The PDK used here is IHP SG13G2 with a modified .lib file: the timing, capacitance and power values were changed, while the .lef, .gds and wire RC files are unchanged. All results below are for the modified .lib, and differ from what the original PDK gives.

### src/rtl/fp32_pkg.sv
// Shared binary32 types, constants and field helpers
// for the vector-math datapath.
package fp32_pkg;

  typedef logic [31:0] float_t;

  localparam int     FP_BIAS     = 127;
  localparam float_t FP_QNAN     = 32'h7FC00000;
  localparam float_t FP_POS_INF  = 32'h7F800000;
  localparam float_t FP_NEG_INF  = 32'hFF800000;
  localparam float_t FP_POS_ZERO = 32'h00000000;

  typedef enum logic {
    ST_RUN  = 1'b0,
    ST_DONE = 1'b1
  } dp_state_e;

  function automatic logic fp_sign(float_t f);
    return f[31];
  endfunction

  function automatic logic [7:0] fp_exp(float_t f);
    return f[30:23];
  endfunction

  function automatic logic [22:0] fp_man(float_t f);
    return f[22:0];
  endfunction

endpackage

### src/rtl/vec_vec_to_scalar.sv
// Two float vectors in, one float scalar out,
// with the clock/reset that sequences the reduction.
interface vec_vec_to_scalar #(
  parameter int VECTOR_LEN = 4
);
  import fp32_pkg::*;

  logic                           clk;
  logic                           rst;
  logic [VECTOR_LEN-1:0][31:0]    vec1;
  logic [VECTOR_LEN-1:0][31:0]    vec2;
  float_t                         result;
  logic                           done;

  modport DUT (
    input  clk,
    input  rst,
    input  vec1,
    input  vec2,
    output result,
    output done
  );

endinterface

### src/rtl/fp_mul_add.sv
// y = round(round(a*b) + c), RNE, flush-to-zero,
// canonical quiet NaN on any invalid case.
module fp_mul_add
  import fp32_pkg::*;
(
  input  float_t a,
  input  float_t b,
  input  float_t c,
  output float_t y
);

  function automatic logic [4:0] lzc27(logic [26:0] v);
    logic [4:0] n;
    logic       f;
    n = 5'd0;
    f = 1'b0;
    for (int i = 26; i >= 0; i--) begin
      if (!f && v[i]) f = 1'b1;
      else if (!f) n = n + 5'd1;
    end
    return n;
  endfunction

  float_t              p;
  logic                a_z, a_i, a_n;
  logic                b_z, b_i, b_n;
  logic                ps, pg, pst;
  logic [47:0]         pm;
  logic [23:0]         pn;
  logic [24:0]         pr;
  logic signed [10:0]  pe;

  always_comb begin
    ps  = fp_sign(a) ^ fp_sign(b);
    a_z = fp_exp(a) == 8'd0;
    a_i = fp_exp(a) == 8'hFF && fp_man(a) == 23'd0;
    a_n = fp_exp(a) == 8'hFF && fp_man(a) != 23'd0;
    b_z = fp_exp(b) == 8'd0;
    b_i = fp_exp(b) == 8'hFF && fp_man(b) == 23'd0;
    b_n = fp_exp(b) == 8'hFF && fp_man(b) != 23'd0;
    pm  = {24'd0, 1'b1, fp_man(a)} * {24'd0, 1'b1, fp_man(b)};
    pe  = $signed({3'b000, fp_exp(a)})
        + $signed({3'b000, fp_exp(b)})
        - 11'(FP_BIAS);
    if (pm[47]) begin
      pn  = pm[47:24];
      pg  = pm[23];
      pst = |pm[22:0];
      pe  = pe + 11'sd1;
    end else begin
      pn  = pm[46:23];
      pg  = pm[22];
      pst = |pm[21:0];
    end
    pr = {1'b0, pn} + {24'd0, pg & (pst | pn[0])};
    if (pr[24]) pe = pe + 11'sd1;
    if (a_n || b_n || (a_i && b_z) || (a_z && b_i))
      p = FP_QNAN;
    else if (a_i || b_i)
      p = {ps, 8'hFF, 23'd0};
    else if (a_z || b_z)
      p = {ps, 31'd0};
    else if (pe >= 11'sd255)
      p = {ps, 8'hFF, 23'd0};
    else if (pe <= 11'sd0)
      p = {ps, 31'd0};
    else
      p = {ps, pe[7:0], pr[22:0]};
  end

  float_t              big, sml;
  logic                x_z, x_i, x_n;
  logic                c_z, c_i, c_n;
  logic                swap, diff, canc, rs;
  logic [7:0]          d8;
  logic [4:0]          sh, lz;
  logic [49:0]         sfull;
  logic [26:0]         bm, sm, nm;
  logic [27:0]         sum;
  logic [24:0]         rr;
  logic signed [10:0]  re;

  always_comb begin
    x_z   = fp_exp(p) == 8'd0;
    x_i   = fp_exp(p) == 8'hFF && fp_man(p) == 23'd0;
    x_n   = fp_exp(p) == 8'hFF && fp_man(p) != 23'd0;
    c_z   = fp_exp(c) == 8'd0;
    c_i   = fp_exp(c) == 8'hFF && fp_man(c) == 23'd0;
    c_n   = fp_exp(c) == 8'hFF && fp_man(c) != 23'd0;
    swap  = c[30:0] > p[30:0];
    big   = swap ? c : p;
    sml   = swap ? p : c;
    diff  = fp_sign(big) != fp_sign(sml);
    d8    = fp_exp(big) - fp_exp(sml);
    // 31 places already pushes every small bit into sticky
    sh    = (d8 > 8'd31) ? 5'd31 : d8[4:0];
    sfull = {1'b1, fp_man(sml), 26'd0} >> sh;
    sm    = {sfull[49:24], |sfull[23:0]};
    bm    = {1'b1, fp_man(big), 3'b000};
    re    = $signed({3'b000, fp_exp(big)});
    rs    = fp_sign(big);
    lz    = 5'd0;
    if (diff) begin
      sum = {1'b0, bm} - {1'b0, sm};
      lz  = lzc27(sum[26:0]);
      nm  = sum[26:0] << lz;
      re  = re - $signed({6'd0, lz});
    end else begin
      sum = {1'b0, bm} + {1'b0, sm};
      if (sum[27]) begin
        nm = {sum[27:2], sum[1] | sum[0]};
        re = re + 11'sd1;
      end else begin
        nm = sum[26:0];
      end
    end
    canc = diff && sum[26:0] == 27'd0;
    rr = {1'b0, nm[26:3]}
       + {24'd0, nm[2] & (nm[1] | nm[0] | nm[3])};
    if (rr[24]) re = re + 11'sd1;
    if (x_n || c_n || (x_i && c_i && fp_sign(p) != fp_sign(c)))
      y = FP_QNAN;
    else if (x_i)
      y = p;
    else if (c_i)
      y = c;
    else if (x_z && c_z)
      y = {fp_sign(p) & fp_sign(c), 31'd0};
    else if (x_z)
      y = c;
    else if (c_z)
      y = p;
    else if (canc)
      y = FP_POS_ZERO;
    else if (re >= 11'sd255)
      y = rs ? FP_NEG_INF : FP_POS_INF;
    else if (re <= 11'sd0)
      y = {rs, 31'd0};
    else
      y = {rs, re[7:0], rr[22:0]};
  end

  logic unused_hidden;
  assign unused_hidden = pr[23] ^ rr[23];

endmodule

### src/rtl/dot_product.sv
// Sequential fp32 dot product: one MAC per clock after
// reset release, then a sticky done with the held sum.
module dot_product
  import fp32_pkg::*;
(
  vec_vec_to_scalar.DUT bus
);

  localparam int unsigned N  = bus.VECTOR_LEN;
  localparam int unsigned IW = (N > 1) ? $clog2(N) : 1;

  dp_state_e       state_q, state_d;
  logic [IW-1:0]   idx_q, idx_d;
  float_t          acc_q, acc_d;
  float_t          mac_y;

  fp_mul_add u_mac (
    .a (bus.vec1[idx_q]),
    .b (bus.vec2[idx_q]),
    .c (acc_q),
    .y (mac_y)
  );

  always_comb begin
    state_d = state_q;
    idx_d   = idx_q;
    acc_d   = acc_q;
    unique case (state_q)
      ST_RUN: begin
        acc_d = mac_y;
        if (idx_q == IW'(N - 1)) state_d = ST_DONE;
        else idx_d = idx_q + 1'b1;
      end
      ST_DONE: begin
      end
    endcase
  end

  always_ff @(posedge bus.clk) begin
    if (bus.rst) begin
      state_q <= ST_RUN;
      idx_q   <= '0;
      acc_q   <= FP_POS_ZERO;
    end else begin
      state_q <= state_d;
      idx_q   <= idx_d;
      acc_q   <= acc_d;
    end
  end

  assign bus.result = acc_q;
  assign bus.done   = (state_q == ST_DONE);

endmodule

### src/flat_wrapper.sv
// flat-port wrapper written by rule: the top's interface ports become plain ports
module dot_product_flat import fp32_pkg::*;
  (bus_clk, bus_rst, bus_vec1, bus_vec2, bus_result, bus_done);
  vec_vec_to_scalar #(.VECTOR_LEN(4)) bus_i ();
  input wire logic [$bits(bus_i.clk)-1:0] bus_clk;
  input wire logic [$bits(bus_i.rst)-1:0] bus_rst;
  input wire logic [$bits(bus_i.vec1)-1:0] bus_vec1;
  input wire logic [$bits(bus_i.vec2)-1:0] bus_vec2;
  output wire logic [$bits(bus_i.result)-1:0] bus_result;
  output wire logic [$bits(bus_i.done)-1:0] bus_done;
  assign bus_i.clk = bus_clk;
  assign bus_i.rst = bus_rst;
  assign bus_i.vec1 = bus_vec1;
  assign bus_i.vec2 = bus_vec2;
  assign bus_result = bus_i.result;
  assign bus_done = bus_i.done;
  dot_product u_core (.bus(bus_i));
endmodule
### config.mk
export PLATFORM = ihp-sg13g2
export DESIGN_NAME = dot_product_flat
export DESIGN_NICKNAME = d
export VERILOG_FILES = /design/src/rtl/fp32_pkg.sv /design/src/rtl/vec_vec_to_scalar.sv /design/src/rtl/fp_mul_add.sv /design/src/rtl/dot_product.sv /design/src/flat_wrapper.sv
export SDC_FILE = /design/constraint.sdc
export NUM_CORES = 2
export LEC_CHECK = 0
export ABC_AREA = 1
export BUFFER_PORTS_ARGS = -buffer_cell sg13g2_buf_2
export CORE_ASPECT_RATIO = 1.5
export CORE_MARGIN = 20
export CORE_UTILIZATION = 50
export DETAILED_ROUTE_END_ITERATION = 8
export LIB_FILES = /design/modified/sg13g2_stdcell_typ_1p20V_25C.lib
export PLACE_DENSITY = 0.74
export SLEW_MARGIN = 15
export SYNTH_ARGS = -nofsm -noshare
export SYNTH_HDL_FRONTEND = slang
export SYNTH_SLANG_ARGS = --single-unit
### constraint.sdc
create_clock -name bus_clk -period 21.5 [get_ports bus_clk]
set_input_delay 4.3 -clock bus_clk [delete_from_list [all_inputs] [get_ports bus_clk]]
set_output_delay 4.3 -clock bus_clk [all_outputs]
set_load 0.01 [all_outputs]
### ihp-sg13g2_excerpts/config.mk
# Some lines of ihp-sg13g2/config.mk
# The design's config.mk overrides what is set with ?=.
export DONT_USE_CELLS += \
sg13g2_lgcp_1 \
sg13g2_sighold \
sg13g2_slgcp_1 \
sg13g2_dfrbp_2
export MIN_ROUTING_LAYER    ?= Metal2
export MAX_ROUTING_LAYER    ?= Metal5
### ihp-sg13g2_excerpts/tech.lef
# Some lines of ihp-sg13g2/lef/sg13g2_tech.lef
LAYER Metal2
  TYPE ROUTING ;
  DIRECTION VERTICAL ;
  PITCH 0.48 ;
  WIDTH 0.20 ;
END Metal2
LAYER Metal3
  TYPE ROUTING ;
  DIRECTION HORIZONTAL ;
  PITCH 0.42 ;
  WIDTH 0.20 ;
END Metal3
LAYER Metal4
  TYPE ROUTING ;
  DIRECTION VERTICAL ;
  PITCH 0.48 ;
  WIDTH 0.20 ;
END Metal4
LAYER Metal5
  TYPE ROUTING ;
  DIRECTION HORIZONTAL ;
  PITCH 0.42 ;
  WIDTH 0.20 ;
END Metal5
# Some lines of ihp-sg13g2/lef/sg13g2_stdcell.lef
SITE CoreSite
  CLASS CORE ;
  SIZE 0.48 BY 3.78 ;
END CoreSite
### ihp-sg13g2_excerpts/setRC.tcl
# Some lines of ihp-sg13g2/setRC.tcl
# kohm/um and pF/um, for estimates until the routed wires are extracted.
set_layer_rc -layer Metal2 -resistance 2.53519E-03 -capacitance 1.69121E-04
set_layer_rc -layer Metal3 -resistance 1.54329E-03 -capacitance 1.82832E-04
set_layer_rc -layer Metal4 -resistance 6.31424E-04 -capacitance 1.66454E-04
set_layer_rc -layer Metal5 -resistance 6.84051E-04 -capacitance 8.57431E-05
set_wire_rc -signal -resistance 2.07259E-03 -capacitance 1.73072E-04
set_wire_rc -clock -resistance 2.48603E-03 -capacitance 1.44812E-04
### ihp-sg13g2_excerpts/modified/cells.lib
/* Modified .lib (not the original IHP SG13G2 values) */
/* Excerpt of the modified library that the flow read. Cells: for some kinds of gate, the type with
   the most instances after synthesis. Some cells of the worst setup path after synthesis are
   included. Some of that path's arcs have their delay table, with only the index points near the
   path's slews and loads. Of an arc's conditions, only those that set its delay on the path are
   kept. The other tables are samples, cut to their first index points. Other cells, attributes and
   tables are omitted. */
/* /design/modified/sg13g2_stdcell_typ_1p20V_25C.lib (modified) */
library (sg13g2_stdcell_typ_1p20V_25C) {
  delay_model : table_lookup;
  capacitive_load_unit (1,pf);
  leakage_power_unit : "1pW";
  time_unit : "1ns";
  voltage_unit : "1V";
  input_threshold_pct_fall : 50;
  input_threshold_pct_rise : 50;
  nom_voltage : 1.2;
  output_threshold_pct_fall : 50;
  output_threshold_pct_rise : 50;
  slew_lower_threshold_pct_fall : 20;
  slew_lower_threshold_pct_rise : 20;
  slew_upper_threshold_pct_fall : 80;
  slew_upper_threshold_pct_rise : 80;
  power_lut_template (POWER_7x7ds1) {
    variable_1 : input_transition_time;
    variable_2 : total_output_net_capacitance;
  }
  lu_table_template (TIMING_DELAY_7x7ds1) {
    variable_1 : input_net_transition;
    variable_2 : total_output_net_capacitance;
  }
  cell (sg13g2_a21oi_1) {
    area : 9.072;
    cell_leakage_power : 124.78;
    pin (Y) {
      direction : "output";
      function : "!((A1*A2)+B1)";
      timing () {
        related_pin : "A1";
        timing_sense : negative_unate;
        timing_type : combinational;
        cell_rise (TIMING_DELAY_7x7ds1) {
          index_1 ("0.0186, 0.0966");
          index_2 ("0.001, 0.0234, 0.039");
          values ( \
            "0.0501939, 0.191212, 0.287548", \
            "0.0777331, 0.225943, 0.322732" \
          );
        }
      }
    }
    pin (A1) {
      direction : "input";
      capacitance : 0.00415921;
      rise_capacitance : 0.00412057;
      fall_capacitance : 0.00419785;
    }
    pin (A2) {
      direction : "input";
      capacitance : 0.0042083;
      rise_capacitance : 0.00427223;
      fall_capacitance : 0.00414436;
    }
    pin (B1) {
      direction : "input";
      capacitance : 0.00397204;
      rise_capacitance : 0.00406934;
      fall_capacitance : 0.00387475;
    }
  }
  cell (sg13g2_and2_1) {
    area : 9.072;
    cell_leakage_power : 174.765;
    pin (X) {
      direction : "output";
      function : "(A*B)";
      timing () {
        related_pin : "A";
        timing_sense : positive_unate;
        timing_type : combinational;
        cell_rise (TIMING_DELAY_7x7ds1) {
          index_1 ("0.0186, 0.0966, 0.174");
          index_2 ("0.001, 0.0234, 0.039");
          values ( \
            "0.0603307, 0.122925, 0.162694", \
            "0.0896234, 0.153103, 0.192804", \
            "0.108846, 0.173077, 0.212984" \
          );
        }
      }
    }
    pin (A) {
      direction : "input";
      capacitance : 0.00330533;
      rise_capacitance : 0.00330768;
      fall_capacitance : 0.00330296;
    }
    pin (B) {
      direction : "input";
      capacitance : 0.00329696;
      rise_capacitance : 0.00336635;
      fall_capacitance : 0.00322756;
    }
  }
  cell (sg13g2_buf_1) {
    area : 7.2576;
    cell_leakage_power : 91.5631;
    pin (X) {
      direction : "output";
      function : "A";
    }
    pin (A) {
      direction : "input";
      capacitance : 0.00262553;
      rise_capacitance : 0.00265957;
      fall_capacitance : 0.0025915;
    }
  }
  cell (sg13g2_buf_8) {
    area : 23.5872;
    pin (X) {
      direction : "output";
      function : "A";
      timing () {
        related_pin : "A";
        timing_sense : positive_unate;
        timing_type : combinational;
        cell_fall (TIMING_DELAY_7x7ds1) {
          index_1 ("0.0186, 0.0966, 0.174");
          index_2 ("0.001, 0.1872");
          values ( \
            "0.06178, 0.126012", \
            "0.098194, 0.163612", \
            "0.122438, 0.189977" \
          );
        }
      }
    }
    pin (A) {
      direction : "input";
      capacitance : 0.0099363;
      rise_capacitance : 0.0101023;
      fall_capacitance : 0.00977036;
    }
  }
  cell (sg13g2_dfrbpq_1) {
    area : 48.9888;
    cell_leakage_power : 673.881;
    pin (Q) {
      direction : "output";
      function : "IQ";
      timing () {
        related_pin : "CLK";
        timing_sense : non_unate;
        timing_type : rising_edge;
        cell_rise (TIMING_DELAY_7x7ds1) {
          index_1 ("0.0186, 0.0966");
          index_2 ("0.001, 0.0234, 0.039");
          values ( \
            "0.157875, 0.223772, 0.267521", \
            "0.195822, 0.262299, 0.306165" \
          );
        }
      }
    }
    pin (CLK) {
      direction : "input";
      capacitance : 0.00332362;
      rise_capacitance : 0.00356322;
      fall_capacitance : 0.00304408;
    }
    pin (D) {
      direction : "input";
      capacitance : 0.00170354;
      rise_capacitance : 0.00169144;
      fall_capacitance : 0.00171566;
    }
    pin (RESET_B) {
      direction : "input";
      capacitance : 0.00610399;
      rise_capacitance : 0.00611591;
      fall_capacitance : 0.00609406;
    }
    ff (IQ,IQN) {
      clear : "RESET_B'";
      clocked_on : "CLK";
      next_state : "D";
    }
  }
  cell (sg13g2_inv_1) {
    area : 5.4432;
    cell_leakage_power : 69.9336;
    pin (Y) {
      direction : "output";
      function : "!(A)";
      internal_power () {
        related_pin : "A";
        rise_power (POWER_7x7ds1) {
          index_1 ("0.0186, 0.0966");
          index_2 ("0.001, 0.0234, 0.039");
          values ( \
            "0.00126025, 0.0016206, 0.00161564", \
            "0.00125987, 0.00142001, 0.00148363" \
          );
        }
      }
    }
    pin (A) {
      direction : "input";
      capacitance : 0.00372769;
      rise_capacitance : 0.00379496;
      fall_capacitance : 0.00366042;
    }
  }
  cell (sg13g2_inv_2) {
    area : 7.2576;
    pin (Y) {
      direction : "output";
      function : "!(A)";
      timing () {
        related_pin : "A";
        timing_sense : negative_unate;
        timing_type : combinational;
        cell_rise (TIMING_DELAY_7x7ds1) {
          index_1 ("0.0186, 0.0966, 0.174");
          index_2 ("0.001, 0.0468");
          values ( \
            "0.0162724, 0.0767149", \
            "0.0306338, 0.115312", \
            "0.0376071, 0.145696" \
          );
        }
      }
    }
    pin (A) {
      direction : "input";
      capacitance : 0.00737734;
      rise_capacitance : 0.00750932;
      fall_capacitance : 0.00724536;
    }
  }
  cell (sg13g2_mux2_1) {
    area : 18.144;
    cell_leakage_power : 231.559;
    pin (X) {
      direction : "output";
      function : "(!S*A0)+(S*A1)";
      timing () {
        related_pin : "A0";
        timing_sense : positive_unate;
        timing_type : combinational;
        cell_rise (TIMING_DELAY_7x7ds1) {
          index_1 ("0.0186, 0.0966, 0.174");
          index_2 ("0.001, 0.0234");
          values ( \
            "0.107312, 0.203237", \
            "0.155551, 0.251927", \
            "0.188377, 0.285966" \
          );
        }
      }
    }
    pin (A0) {
      direction : "input";
      capacitance : 0.00417083;
      rise_capacitance : 0.00423451;
      fall_capacitance : 0.00410712;
    }
    pin (A1) {
      direction : "input";
      capacitance : 0.00432692;
      rise_capacitance : 0.00439035;
      fall_capacitance : 0.00426348;
    }
    pin (S) {
      direction : "input";
      capacitance : 0.00757546;
      rise_capacitance : 0.00764488;
      fall_capacitance : 0.00750604;
    }
  }
  cell (sg13g2_nand2_1) {
    area : 7.2576;
    cell_leakage_power : 98.3072;
    pin (Y) {
      direction : "output";
      function : "!(A*B)";
      timing () {
        related_pin : "A";
        timing_sense : negative_unate;
        timing_type : combinational;
        cell_fall (TIMING_DELAY_7x7ds1) {
          index_1 ("0.0186, 0.0966");
          index_2 ("0.001, 0.0234, 0.039");
          values ( \
            "0.0256269, 0.105521, 0.159701", \
            "0.0449915, 0.140759, 0.19565" \
          );
        }
      }
      internal_power () {
        related_pin : "B";
        rise_power (POWER_7x7ds1) {
          index_1 ("0.0186, 0.0966");
          index_2 ("0.001, 0.0234");
          values ( \
            "0.00164961, 0.00177438", \
            "0.0015206, 0.00165926" \
          );
        }
      }
    }
    pin (A) {
      direction : "input";
      capacitance : 0.00314566;
      rise_capacitance : 0.00319113;
      fall_capacitance : 0.0031002;
    }
    pin (B) {
      direction : "input";
      capacitance : 0.00324615;
      rise_capacitance : 0.00337467;
      fall_capacitance : 0.00311762;
    }
  }
  cell (sg13g2_nor2_1) {
    area : 7.2576;
    cell_leakage_power : 89.5574;
    pin (Y) {
      direction : "output";
      function : "!(A+B)";
    }
    pin (A) {
      direction : "input";
      capacitance : 0.00419614;
      rise_capacitance : 0.00415681;
      fall_capacitance : 0.00423547;
    }
    pin (B) {
      direction : "input";
      capacitance : 0.0040283;
      rise_capacitance : 0.00413002;
      fall_capacitance : 0.00392657;
    }
  }
  cell (sg13g2_nor2_2) {
    area : 10.8864;
    pin (Y) {
      direction : "output";
      function : "!(A+B)";
      timing () {
        related_pin : "A";
        timing_sense : negative_unate;
        timing_type : combinational;
        cell_fall (TIMING_DELAY_7x7ds1) {
          index_1 ("0.0186, 0.0966, 0.174");
          index_2 ("0.001, 0.0234, 0.039");
          values ( \
            "0.0236448, 0.0508169, 0.0683908", \
            "0.0488899, 0.091966, 0.11369", \
            "0.0630889, 0.119788, 0.147083" \
          );
        }
      }
    }
    pin (A) {
      direction : "input";
      capacitance : 0.00800858;
      rise_capacitance : 0.00794549;
      fall_capacitance : 0.00807168;
    }
    pin (B) {
      direction : "input";
      capacitance : 0.00773396;
      rise_capacitance : 0.00793655;
      fall_capacitance : 0.00753136;
    }
  }
  cell (sg13g2_o21ai_1) {
    area : 9.072;
    cell_leakage_power : 138.038;
    pin (Y) {
      direction : "output";
      function : "!((A1+A2)*B1)";
      timing () {
        related_pin : "B1";
        timing_sense : negative_unate;
        timing_type : combinational;
        when : "(!A1 * A2)";
        cell_rise (TIMING_DELAY_7x7ds1) {
          index_1 ("0.0186, 0.0966, 0.174");
          index_2 ("0.001, 0.0234, 0.039");
          values ( \
            "0.0311914, 0.123597, 0.18582", \
            "0.0594905, 0.175235, 0.23881", \
            "0.0743896, 0.218305, 0.287089" \
          );
        }
      }
    }
    pin (A1) {
      direction : "input";
      capacitance : 0.00380985;
      rise_capacitance : 0.00391452;
      fall_capacitance : 0.00370518;
    }
    pin (A2) {
      direction : "input";
      capacitance : 0.00377488;
      rise_capacitance : 0.00398612;
      fall_capacitance : 0.00356364;
    }
    pin (B1) {
      direction : "input";
      capacitance : 0.00362688;
      rise_capacitance : 0.00372857;
      fall_capacitance : 0.00352519;
    }
  }
  cell (sg13g2_or2_1) {
    area : 9.072;
    cell_leakage_power : 90.767;
    pin (X) {
      direction : "output";
      function : "(A+B)";
      timing () {
        related_pin : "A";
        timing_sense : positive_unate;
        timing_type : combinational;
        cell_rise (TIMING_DELAY_7x7ds1) {
          index_1 ("0.0186, 0.0966, 0.174");
          index_2 ("0.001, 0.0234, 0.039");
          values ( \
            "0.055803, 0.121118, 0.164116", \
            "0.0925951, 0.158428, 0.201479", \
            "0.116322, 0.183015, 0.226026" \
          );
        }
      }
    }
    pin (A) {
      direction : "input";
      capacitance : 0.00343156;
      rise_capacitance : 0.00341843;
      fall_capacitance : 0.00344468;
    }
    pin (B) {
      direction : "input";
      capacitance : 0.003193;
      rise_capacitance : 0.00326505;
      fall_capacitance : 0.00312093;
    }
  }
  cell (sg13g2_tiehi) {
    area : 7.2576;
    cell_leakage_power : 66.1954;
    pin (L_HI) {
      direction : "output";
      function : "1";
    }
  }
  cell (sg13g2_xnor2_1) {
    area : 14.5152;
    cell_leakage_power : 208.401;
    pin (Y) {
      direction : "output";
      function : "!(A^B)";
      internal_power () {
        related_pin : "B";
        rise_power (POWER_7x7ds1) {
          index_1 ("0.0186, 0.0966, 0.174");
          index_2 ("0.001, 0.0234, 0.039");
          values ( \
            "0.00644327, 0.0064165, 0.00627032", \
            "0.00617015, 0.00629785, 0.00626682", \
            "0.00617467, 0.00630914, 0.0062646" \
          );
        }
      }
    }
    pin (A) {
      direction : "input";
      capacitance : 0.00713967;
      rise_capacitance : 0.00718182;
      fall_capacitance : 0.00709752;
    }
    pin (B) {
      direction : "input";
      capacitance : 0.00646215;
      rise_capacitance : 0.0064892;
      fall_capacitance : 0.0064351;
    }
  }
  cell (sg13g2_xor2_1) {
    area : 14.5152;
    pin (X) {
      direction : "output";
      function : "(A^B)";
      timing () {
        related_pin : "B";
        timing_sense : positive_unate;
        timing_type : combinational;
        when : "!A";
        cell_rise (TIMING_DELAY_7x7ds1) {
          index_1 ("0.0186, 0.0966, 0.174");
          index_2 ("0.001, 0.0234");
          values ( \
            "0.102557, 0.278585", \
            "0.145461, 0.324465", \
            "0.174631, 0.353739" \
          );
        }
      }
    }
    pin (A) {
      direction : "input";
      capacitance : 0.00729649;
      rise_capacitance : 0.00738334;
      fall_capacitance : 0.00720964;
    }
    pin (B) {
      direction : "input";
      capacitance : 0.00652222;
      rise_capacitance : 0.0066253;
      fall_capacitance : 0.00641915;
    }
  }
}
(results with the modified .lib)
Word-level counts from Yosys, hierarchy flattened
Cells that the tools add are included.
{"block": "classes", "addsub": 39, "n_mul": 1, "div": 0, "magnitude_cmp": 7, "eq_ne": 9, "n_shift": 2, "muxes": 167, "bitwise_logic": 10, "n_reduce_logical": 91}
{"operator": "$mux W32", "n": 14}
{"operator": "$mux W5", "n": 80}
{"operator": "$mux W31", "n": 5}
{"operator": "$add A5 B1 Y5 const B", "n": 26}
{"operator": "$bmux W32 S2", "n": 2}
{"operator": "$logic_not A23 Y1", "n": 4}
{"operator": "$reduce_bool A23 Y1", "n": 4}
{"operator": "$mux W27", "n": 3}
{"operator": "$mux W1", "n": 57}
{"operator": "$add A24 B1 Y25", "n": 2}
{"operator": "$shr A50 B5 Y50", "n": 1}
{"operator": "$mul A24 B24 Y48", "n": 1}
{"operator": "$mux W11", "n": 4}
{"operator": "$logic_and A1 B1 Y1", "n": 40}
{"operator": "$eq A8 B8 Y1 const B", "n": 4}
{"operator": "$logic_not A8 Y1", "n": 4}
{"operator": "$gt A31 B31 Y1", "n": 1}
{"operator": "$add A27 B27 Y28", "n": 1}
{"operator": "$logic_not A27 Y1", "n": 1}
{"operator": "$shl A27 B5 Y27", "n": 1}
{"operator": "$sub A27 B27 Y27", "n": 1}
{"operator": "$logic_not A1 Y1", "n": 26}
{"operator": "$mux W24", "n": 1}
{"operator": "$reduce_or A24 Y1", "n": 1}
{"operator": "other kinds (26)", "n": 42}
{"block": "word_totals", "ff_bits": 35, "latch_bits": 0, "mem_bits_rw": 0, "romBits": 0, "in_bits": 258, "word_cells": 329, "mem_count": 0}

Longest topological paths before layout
{"block": "logic_depth", "ltp_word": 146, "mapped_depth": 246, "ltp_nobuf": 229}

Hierarchy
A second synthesis with hierarchy kept.
{"block": "unflattened", "cells_unflattened": 8723, "area_unflattened_um2": 79534.1}
{"module": "fp_mul_add", "instances": 1, "cells_each": 7937, "area_each_um2": 71206.0}
{"module": "dot_product", "instances": 1, "cells_each": 786, "area_each_um2": 8328.1}

Worst setup path after synthesis
OpenSTA, ideal clock, no wires.
{"block": "synth_timing", "kind": "in2reg", "from": "in bus_vec1[50]", "to": "reg u_core.acc_q[23] (netlist: u_core.bus.result[23])", "setup_time_ns": 0.115, "arrival_time_ns": 17.854, "t_required_ns": 21.385, "setup_slack_ns": 3.531, "cell_stages": 186, "path_buffers": 24, "path_cell_list": "nand2b_1 > nand3_1 > nand3_1 > buf_8 > buf_8 > buf_8 > nand2_2 > xor2_1 > nand2b_2 > o21ai_1 > xor2_1 > xor2_1 > xnor2_1 > nand2_1 > nor2b_2 > xor2_1 > xor2_1 > xnor2_1 > [150 not listed] > nor2b_1 > nand4_1 > buf_2 > nand2_1 > nand2_1 > inv_2 > nand2_1 > nor2_2 > nor2_2 > buf_8 > inv_2 > nand2_2 > buf_8 > nand2_2 > nand2_2 > nand2b_2 > nand2b_2 > inv_1"}
{"block": "synth_between", "elab_chain_len": 146}
{"item": "start: declaration", "line_no": "flat_wrapper.sv:7", "source": "input wire logic [$bits(bus_i.vec1)-1:0] bus_vec1;"}
{"item": "$bmux W32 S2 *", "line_no": "dot_product.sv:18", "source": ".a (bus.vec1[idx_q]),"}
{"item": "$mux W32 (implied by the code) *", "line_no": "dot_product.sv:18"}
{"item": "$mul A24 B24 Y48", "line_no": "fp_mul_add.sv:41", "source": "pm = {24'd0, 1'b1, fp_man(a)} * {24'd0, 1'b1, fp_man(b)};"}
{"item": "$reduce_or A23 Y1 or $reduce_or A22 Y1 (tied branches)", "line_no": "fp_mul_add.sv:48, fp_mul_add.sv:53"}
{"item": "$mux W1", "line_no": "fp_mul_add.sv:45", "source": "if (pm[47]) begin"}
{"item": "$or A1 B1 Y1", "line_no": "fp_mul_add.sv:55", "source": "pr = {1'b0, pn} + {24'd0, pg & (pst | pn[0])};"}
{"item": "$and A1 B1 Y1", "line_no": "fp_mul_add.sv:55"}
{"item": "$add A24 B1 Y25", "line_no": "fp_mul_add.sv:55"}
{"item": "[130 not listed]"}
{"item": "$mux W32", "line_no": "fp_mul_add.sv:135", "source": "else if (re >= 11'sd255)"}
{"item": "$mux W32", "line_no": "fp_mul_add.sv:133", "source": "else if (canc)"}
{"item": "$mux W32", "line_no": "fp_mul_add.sv:131", "source": "else if (c_z)"}
{"item": "$mux W32", "line_no": "fp_mul_add.sv:129", "source": "else if (x_z)"}
{"item": "$mux W32", "line_no": "fp_mul_add.sv:127", "source": "else if (x_z && c_z)"}
{"item": "$mux W32", "line_no": "fp_mul_add.sv:125", "source": "else if (c_i)"}
{"item": "$mux W32", "line_no": "fp_mul_add.sv:123", "source": "else if (x_i)"}
{"item": "$mux W32", "line_no": "fp_mul_add.sv:121", "source": "if (x_n || c_n || (x_i && c_i && fp_sign(p) != fp_sign(c)))"}
{"item": "end signal: assignment", "line_no": "dot_product.sv:43", "source": "acc_q <= FP_POS_ZERO;"}
{"item": "end signal: assignment", "line_no": "dot_product.sv:47", "source": "acc_q <= acc_d;"}
{"item": "end: declaration", "line_no": "dot_product.sv:14", "source": "float_t acc_q, acc_d;"}
Mark *: on every way between the ends. The rest lies on a longest branch, timed or not. The select of a mux whose other input is x is not followed.
A chain may end at the register's enable or synchronous reset.

Worst setup path in the final report
{"block": "layout_timing", "from": "in bus_vec2[52]", "to": "reg u_core.acc_q[2] (netlist: u_core.bus.result[2])"}
{"block": "layout_between", "elab_chain_len": 146}
{"item": "start: declaration", "line_no": "flat_wrapper.sv:8", "source": "input wire logic [$bits(bus_i.vec2)-1:0] bus_vec2;"}
{"item": "$bmux W32 S2 *", "line_no": "dot_product.sv:19", "source": ".b (bus.vec2[idx_q]),"}
{"item": "$mux W32 (implied by the code) *", "line_no": "dot_product.sv:19"}
{"item": "$mul A24 B24 Y48", "line_no": "fp_mul_add.sv:41"}
{"item": "$reduce_or A23 Y1 or $reduce_or A22 Y1 (tied branches)", "line_no": "fp_mul_add.sv:48, fp_mul_add.sv:53"}
{"item": "$mux W1", "line_no": "fp_mul_add.sv:45"}
{"item": "$or A1 B1 Y1", "line_no": "fp_mul_add.sv:55"}
{"item": "$and A1 B1 Y1", "line_no": "fp_mul_add.sv:55"}
{"item": "$add A24 B1 Y25", "line_no": "fp_mul_add.sv:55"}
{"item": "[130 not listed]"}
{"item": "$mux W32", "line_no": "fp_mul_add.sv:135"}
{"item": "$mux W32", "line_no": "fp_mul_add.sv:133"}
{"item": "$mux W32", "line_no": "fp_mul_add.sv:131"}
{"item": "$mux W32", "line_no": "fp_mul_add.sv:129"}
{"item": "$mux W32", "line_no": "fp_mul_add.sv:127"}
{"item": "$mux W32", "line_no": "fp_mul_add.sv:125"}
{"item": "$mux W32", "line_no": "fp_mul_add.sv:123"}
{"item": "$mux W32", "line_no": "fp_mul_add.sv:121"}
Marked as above.

Cells and area after synthesis, for the excerpt's cell types
{"cell": "nand2_1", "n": 3464, "total_area_um2": 25140.3}
{"cell": "inv_1", "n": 1048, "total_area_um2": 5704.5}
{"cell": "o21ai_1", "n": 302, "total_area_um2": 2739.7}
{"cell": "xnor2_1", "n": 228, "total_area_um2": 3309.5}
{"cell": "nor2_1", "n": 219, "total_area_um2": 1589.4}
{"cell": "xor2_1", "n": 210, "total_area_um2": 3048.2}
{"cell": "and2_1", "n": 136, "total_area_um2": 1233.8}
{"cell": "buf_1", "n": 114, "total_area_um2": 827.4}
{"cell": "buf_8", "n": 101, "total_area_um2": 2382.3}
{"cell": "a21oi_1", "n": 60, "total_area_um2": 544.3}
{"cell": "nor2_2", "n": 51, "total_area_um2": 555.2}
{"cell": "inv_2", "n": 49, "total_area_um2": 355.6}
{"cell": "or2_1", "n": 39, "total_area_um2": 353.8}
{"cell": "dfrbpq_1", "n": 35, "total_area_um2": 1714.6}
{"cell": "mux2_1", "n": 9, "total_area_um2": 163.3}
{"cell": "tiehi", "n": 1, "total_area_um2": 7.3}
{"cell": "types not in the excerpt (26)", "n": 2447, "total_area_um2": 26057.5}
{"cell": "all cells", "n": 8513, "total_area_um2": 75726.7}

Cell delays on the worst setup path before layout
OpenSTA, ideal clock, no wires.
{"block": "synth_path_start", "kind": "in2reg", "port_arrival_ns": 4.3000}
{"cell": "nand2b_1", "pins": "A_N->Y", "edges": "fall->fall", "input_slew_ns": 0.0000, "load_cap_pF": 0.0032, "arc_delay_ns": 0.0546, "out_arrival_ns": 4.3546}
{"cell": "nand3_1", "pins": "B->Y", "edges": "fall->rise", "input_slew_ns": 0.0291, "load_cap_pF": 0.0032, "arc_delay_ns": 0.0337, "out_arrival_ns": 4.3883}
{"cell": "nand3_1", "pins": "A->Y", "edges": "rise->fall", "input_slew_ns": 0.0295, "load_cap_pF": 0.0098, "arc_delay_ns": 0.0863, "out_arrival_ns": 4.4746}
{"cell": "buf_8", "pins": "A->X", "edges": "fall->fall", "input_slew_ns": 0.0889, "load_cap_pF": 0.0352, "arc_delay_ns": 0.1066, "out_arrival_ns": 4.5812}
{"cell": "buf_8", "pins": "A->X", "edges": "fall->fall", "input_slew_ns": 0.0303, "load_cap_pF": 0.0378, "arc_delay_ns": 0.0799, "out_arrival_ns": 4.6611}
{"cell": "buf_8", "pins": "A->X", "edges": "fall->fall", "input_slew_ns": 0.0294, "load_cap_pF": 0.0402, "arc_delay_ns": 0.0804, "out_arrival_ns": 4.7415}
{"cell": "nand2_2", "pins": "B->Y", "edges": "fall->rise", "input_slew_ns": 0.0302, "load_cap_pF": 0.0131, "arc_delay_ns": 0.0394, "out_arrival_ns": 4.7808}
{"cell": "xor2_1", "pins": "B->X", "edges": "rise->rise", "input_slew_ns": 0.0354, "load_cap_pF": 0.0127, "arc_delay_ns": 0.2042, "out_arrival_ns": 4.9850}
{"cell": "nand2b_2", "pins": "B->Y", "edges": "rise->fall", "input_slew_ns": 0.1825, "load_cap_pF": 0.0035, "arc_delay_ns": 0.0589, "out_arrival_ns": 5.0439}
{"cell": "o21ai_1", "pins": "B1->Y", "edges": "fall->rise", "input_slew_ns": 0.0430, "load_cap_pF": 0.0099, "arc_delay_ns": 0.0798, "out_arrival_ns": 5.1237}
{"cell": "xor2_1", "pins": "B->X", "edges": "rise->rise", "input_slew_ns": 0.1608, "load_cap_pF": 0.0104, "arc_delay_ns": 0.2446, "out_arrival_ns": 5.3683}
{"cell": "xor2_1", "pins": "B->X", "edges": "rise->rise", "input_slew_ns": 0.1683, "load_cap_pF": 0.0106, "arc_delay_ns": 0.2491, "out_arrival_ns": 5.6173}
{"cell": "[162 not listed]"}
{"cell": "nand2_1", "pins": "A->Y", "edges": "rise->fall", "input_slew_ns": 0.0310, "load_cap_pF": 0.0081, "arc_delay_ns": 0.0547, "out_arrival_ns": 17.3489}
{"cell": "nor2_2", "pins": "A->Y", "edges": "fall->rise", "input_slew_ns": 0.0510, "load_cap_pF": 0.0080, "arc_delay_ns": 0.0707, "out_arrival_ns": 17.4196}
{"cell": "nor2_2", "pins": "A->Y", "edges": "rise->fall", "input_slew_ns": 0.0543, "load_cap_pF": 0.0098, "arc_delay_ns": 0.0487, "out_arrival_ns": 17.4683}
{"cell": "buf_8", "pins": "A->X", "edges": "fall->fall", "input_slew_ns": 0.0330, "load_cap_pF": 0.0585, "arc_delay_ns": 0.0884, "out_arrival_ns": 17.5567}
{"cell": "inv_2", "pins": "A->Y", "edges": "fall->rise", "input_slew_ns": 0.0368, "load_cap_pF": 0.0062, "arc_delay_ns": 0.0271, "out_arrival_ns": 17.5838}
{"cell": "nand2_2", "pins": "A->Y", "edges": "rise->fall", "input_slew_ns": 0.0215, "load_cap_pF": 0.0098, "arc_delay_ns": 0.0408, "out_arrival_ns": 17.6246}
{"cell": "buf_8", "pins": "A->X", "edges": "fall->fall", "input_slew_ns": 0.0390, "load_cap_pF": 0.0358, "arc_delay_ns": 0.0834, "out_arrival_ns": 17.7080}
{"cell": "nand2_2", "pins": "B->Y", "edges": "fall->rise", "input_slew_ns": 0.0290, "load_cap_pF": 0.0062, "arc_delay_ns": 0.0302, "out_arrival_ns": 17.7382}
{"cell": "nand2_2", "pins": "A->Y", "edges": "rise->fall", "input_slew_ns": 0.0274, "load_cap_pF": 0.0060, "arc_delay_ns": 0.0352, "out_arrival_ns": 17.7734}
{"cell": "nand2b_2", "pins": "B->Y", "edges": "fall->rise", "input_slew_ns": 0.0372, "load_cap_pF": 0.0062, "arc_delay_ns": 0.0279, "out_arrival_ns": 17.8013}
{"cell": "nand2b_2", "pins": "B->Y", "edges": "rise->fall", "input_slew_ns": 0.0278, "load_cap_pF": 0.0037, "arc_delay_ns": 0.0306, "out_arrival_ns": 17.8320}
{"cell": "inv_1", "pins": "A->Y", "edges": "fall->rise", "input_slew_ns": 0.0240, "load_cap_pF": 0.0017, "arc_delay_ns": 0.0218, "out_arrival_ns": 17.8538}
{"block": "synth_capture", "arrival_time_ns": 17.8538, "t_required_ns": 21.3848, "setup_slack_ns": 3.5311}

(results with the modified .lib)
==> impl_results.md <==
* Metal4 wire length at 35800 um
* Routed WL per cell at 21.6 um
* Count of max-cap constraint violations at 0
* Synthesized instance count at 8513
* Flops & latches, synth at 35
* Total GRT Usage at 0.130
* Gpl congestion at 0.666
* Die height at 517 um
* Status: finished clean
* Hold_buf cts at 0
* Worst Hold Class: reg -> reg
* Synth warnings at 1
* Final WL at 194000 um
* Commonest register cell after synthesis: dfrbpq_1
* Req. time, crit path at 21.56 ns
* Nets at 9243
* Critical Path Fanout Max at 8
* Drt first pass iters at 5
* Max-fanout violation count at 0
* Critical-path top delay cell: xor2_1
* Clk sinks at 35
* Die area at 185000 um^2
* Kind of critical path: in -> reg
* Delay of the slowest critical-path stage at 0.36 ns
* Critical path arrival at 20.62 ns
* Fraction of layout cells with a size suffix above 1 at 0.109
* Max-slew violations at 0
* Largest net degree at the start of global routing at 9
* Clock Skew at 0.00811 ns
* Initial Util at 0.505
* CTS max path bufs at 2
* Slew margin rel. at 0.790
* CP top delay family: simple AND/OR/NAND/NOR gates
* Vias in the first global route at around 45000
* Metal2 WL at 94000 um
* Fin crit period at just over 20 ns
* Avg Inst Size Synth at around 8.9 um^2
* Num CTS Buffers at 9
* Post-synthesis sequential area ratio at 0.0226
* CORE AREA at 150000 um^2
* CP startpoint kind: primary input
* First-pass GRT wire length at 290000 um
* CTS root buf: buf_16
* Worst-Skew Late Latency at 0.17 ns
* Die X at between 300 and 400 um
* Final setup viols at 0
* Most frequent CP cell: nand2_2
* Number of distinct library cells after synthesis at between 40 and 50
* Initial antenna violation count at 0
* Maximum clock frequency at 0.0486 GHz
* Drt via density at 5.97
* Clock H-tree levels at 3
* Post-synth top area cell: nand2_1
* Iter 0 DRT Violations at roughly 4600
* Post-synth top area share at 0.332
* I/O pin count at 291
* Commonest cells in the netlist: nand2_1, inv_1, nand3_1
* CP Buf/Inv Count at 30
* CTS tree: done
* Clk slew on worst S/H paths at 0.02 ns
* Final Hold Fails at 0
* GR Overflow Total at 0
* Drc violations at 0
* N_diodes at 0
* Via count at roughly 54000
* Cell with the most instances after synthesis: nand2_1
* Filler Cell Count at 9786
* Antenna Nets Post-Route at 0
* TNS Setup at 0 ns
* Mapped cell area at ~76000 um^2
* P&R area growth vs syn at 1.29%
* Port buffer count at between 200 and 300
* Rows at 125
* Least-Margin Pin Slew at 0.527 ns
* Routed Metal3 length at 63900 um
* Tapcells at 0
* Synth top area cells: nand2_1, nand3_1, inv_1
* Detailed placer's ending HPWL at 170000 um
* Worst setup EP type: register
* Final period util at 0.956
==> per-layer routing <==
metal / track usage / up-vias / part of all wire
Metal1: - / 26900 / -
Metal2: 0.356 / 23000 / 0.48
Metal3: 0.154 / 3628 / 0.33
Metal4: 0.0335 / 94 / 0.18
Metal5: 0 / - / 0.0018
==> layout make-up <==
| type | count | area (um^2) | area share |
|---|---|---|---|
| sequential | 35 | 1710 | 0.0224 |
| inverter | 1113 | 6330 | 0.0825 |
| multi-input combinational | 6938 | 60700 | 0.791 |
| timing repair buffer | 853 | 7300 | 0.0952 |
| tie | 35 | 254 | 0.00331 |
| clock buffer | 9 | 408 | 0.00532 |
| clock inverter | 5 | 27.2 | 0.000355 |
==> per-stage QoR <==
| step | hold slack [ns] | worst slack [ns] | util | instance area [um^2] | cells |
|---|---|---|---|---|---|
| floorplan | 0.352 | 3.53 | - | 76000 | 8547 |
| global placement | 0.409 | 0.758 | 0.497 | 74500 | 8806 |
| detailed placement | 0.403 | 0.147 | 0.497 | 74500 | 8806 |
| CTS | 0.410 | 0.284 | 0.500 | 74900 | 8820 |
| global route | 0.441 | -0.237 | 0.512 | 76700 | 8988 |
| finish | 0.404 | 0.936 | 0.512 | 76700 | 8988 |
==> registers in the layout, summed over array words and instances (netlist names) <==
| name | count |
|---|---|
| u_core.bus.result | 32 |
| u_core.idx_q | 2 |
| u_core.bus.done | 1 |
==> cell families after synthesis <==
group / count (synthesis) / synth area share
xor+xnor: 438 / 0.0840
mux: 9 / 0.00216
buf+inv: 1539 / 0.177
compound gates: 448 / 0.0573
flops: 35 / 0.0226
other cells: 1 / 0.0000958
simple gates: 6043 / 0.656
==> final timing paths <==
| path | from | cells after the start | slack (ns) | to |
|---|---|---|---|---|
| setup / recovery | bus_vec2[52] | 186 | 0.94 | u_core.bus.result[2] |
| hold / removal | u_core.bus.result[5] | 4 | 0.40 | u_core.bus.result[5] |
| setup reg to reg | u_core.idx_q[1] | 194 | 3.42 | u_core.bus.result[2] |
| hold reg to reg | u_core.bus.result[5] | 4 | 0.40 | u_core.bus.result[5] |
==> worst register-to-register path: cells and delay by family, from the launching register on <==
family / cells / stage delay [ns]
DFF: 1 / 0.36
AOI/OAI and AO/OA: 4 / 0.42
xor gates and xnor gates: 5 / 0.85
buffers and inverters: 34 / 4.20
and+or+nand+nor: 151 / 12.13
==> layout by cell type, fill, tap and decap left out, types with 39 or more instances in the layout <==
| master | count |
|---|---|
| nand2b_1 | 522 |
| nand4_1 | 150 |
| or2_1 | 39 |
| a21o_1 | 58 |
| buf_1 | 413 |
| inv_2 | 51 |
| buf_4 | 52 |
| inv_1 | 1051 |
| xor2_1 | 210 |
| xnor2_1 | 228 |
| and2_1 | 136 |
| o21ai_1 | 302 |
| nand2_2 | 355 |
| nor2_1 | 218 |
| nor2b_1 | 88 |
| nor2_2 | 52 |
| buf_2 | 386 |
| a21oi_1 | 59 |
| nand2_1 | 3452 |
| nand3b_1 | 82 |
| nand3_1 | 858 |
==> timing repair <==
item,CTS,global route
setup buffers,0,168
resized for setup,0,110
endpoints found under the setup margin,0,31
Power is left out: the tool's default activity adds up to more than one toggle a clock period on the data nets, which glitch-free logic cannot reach.
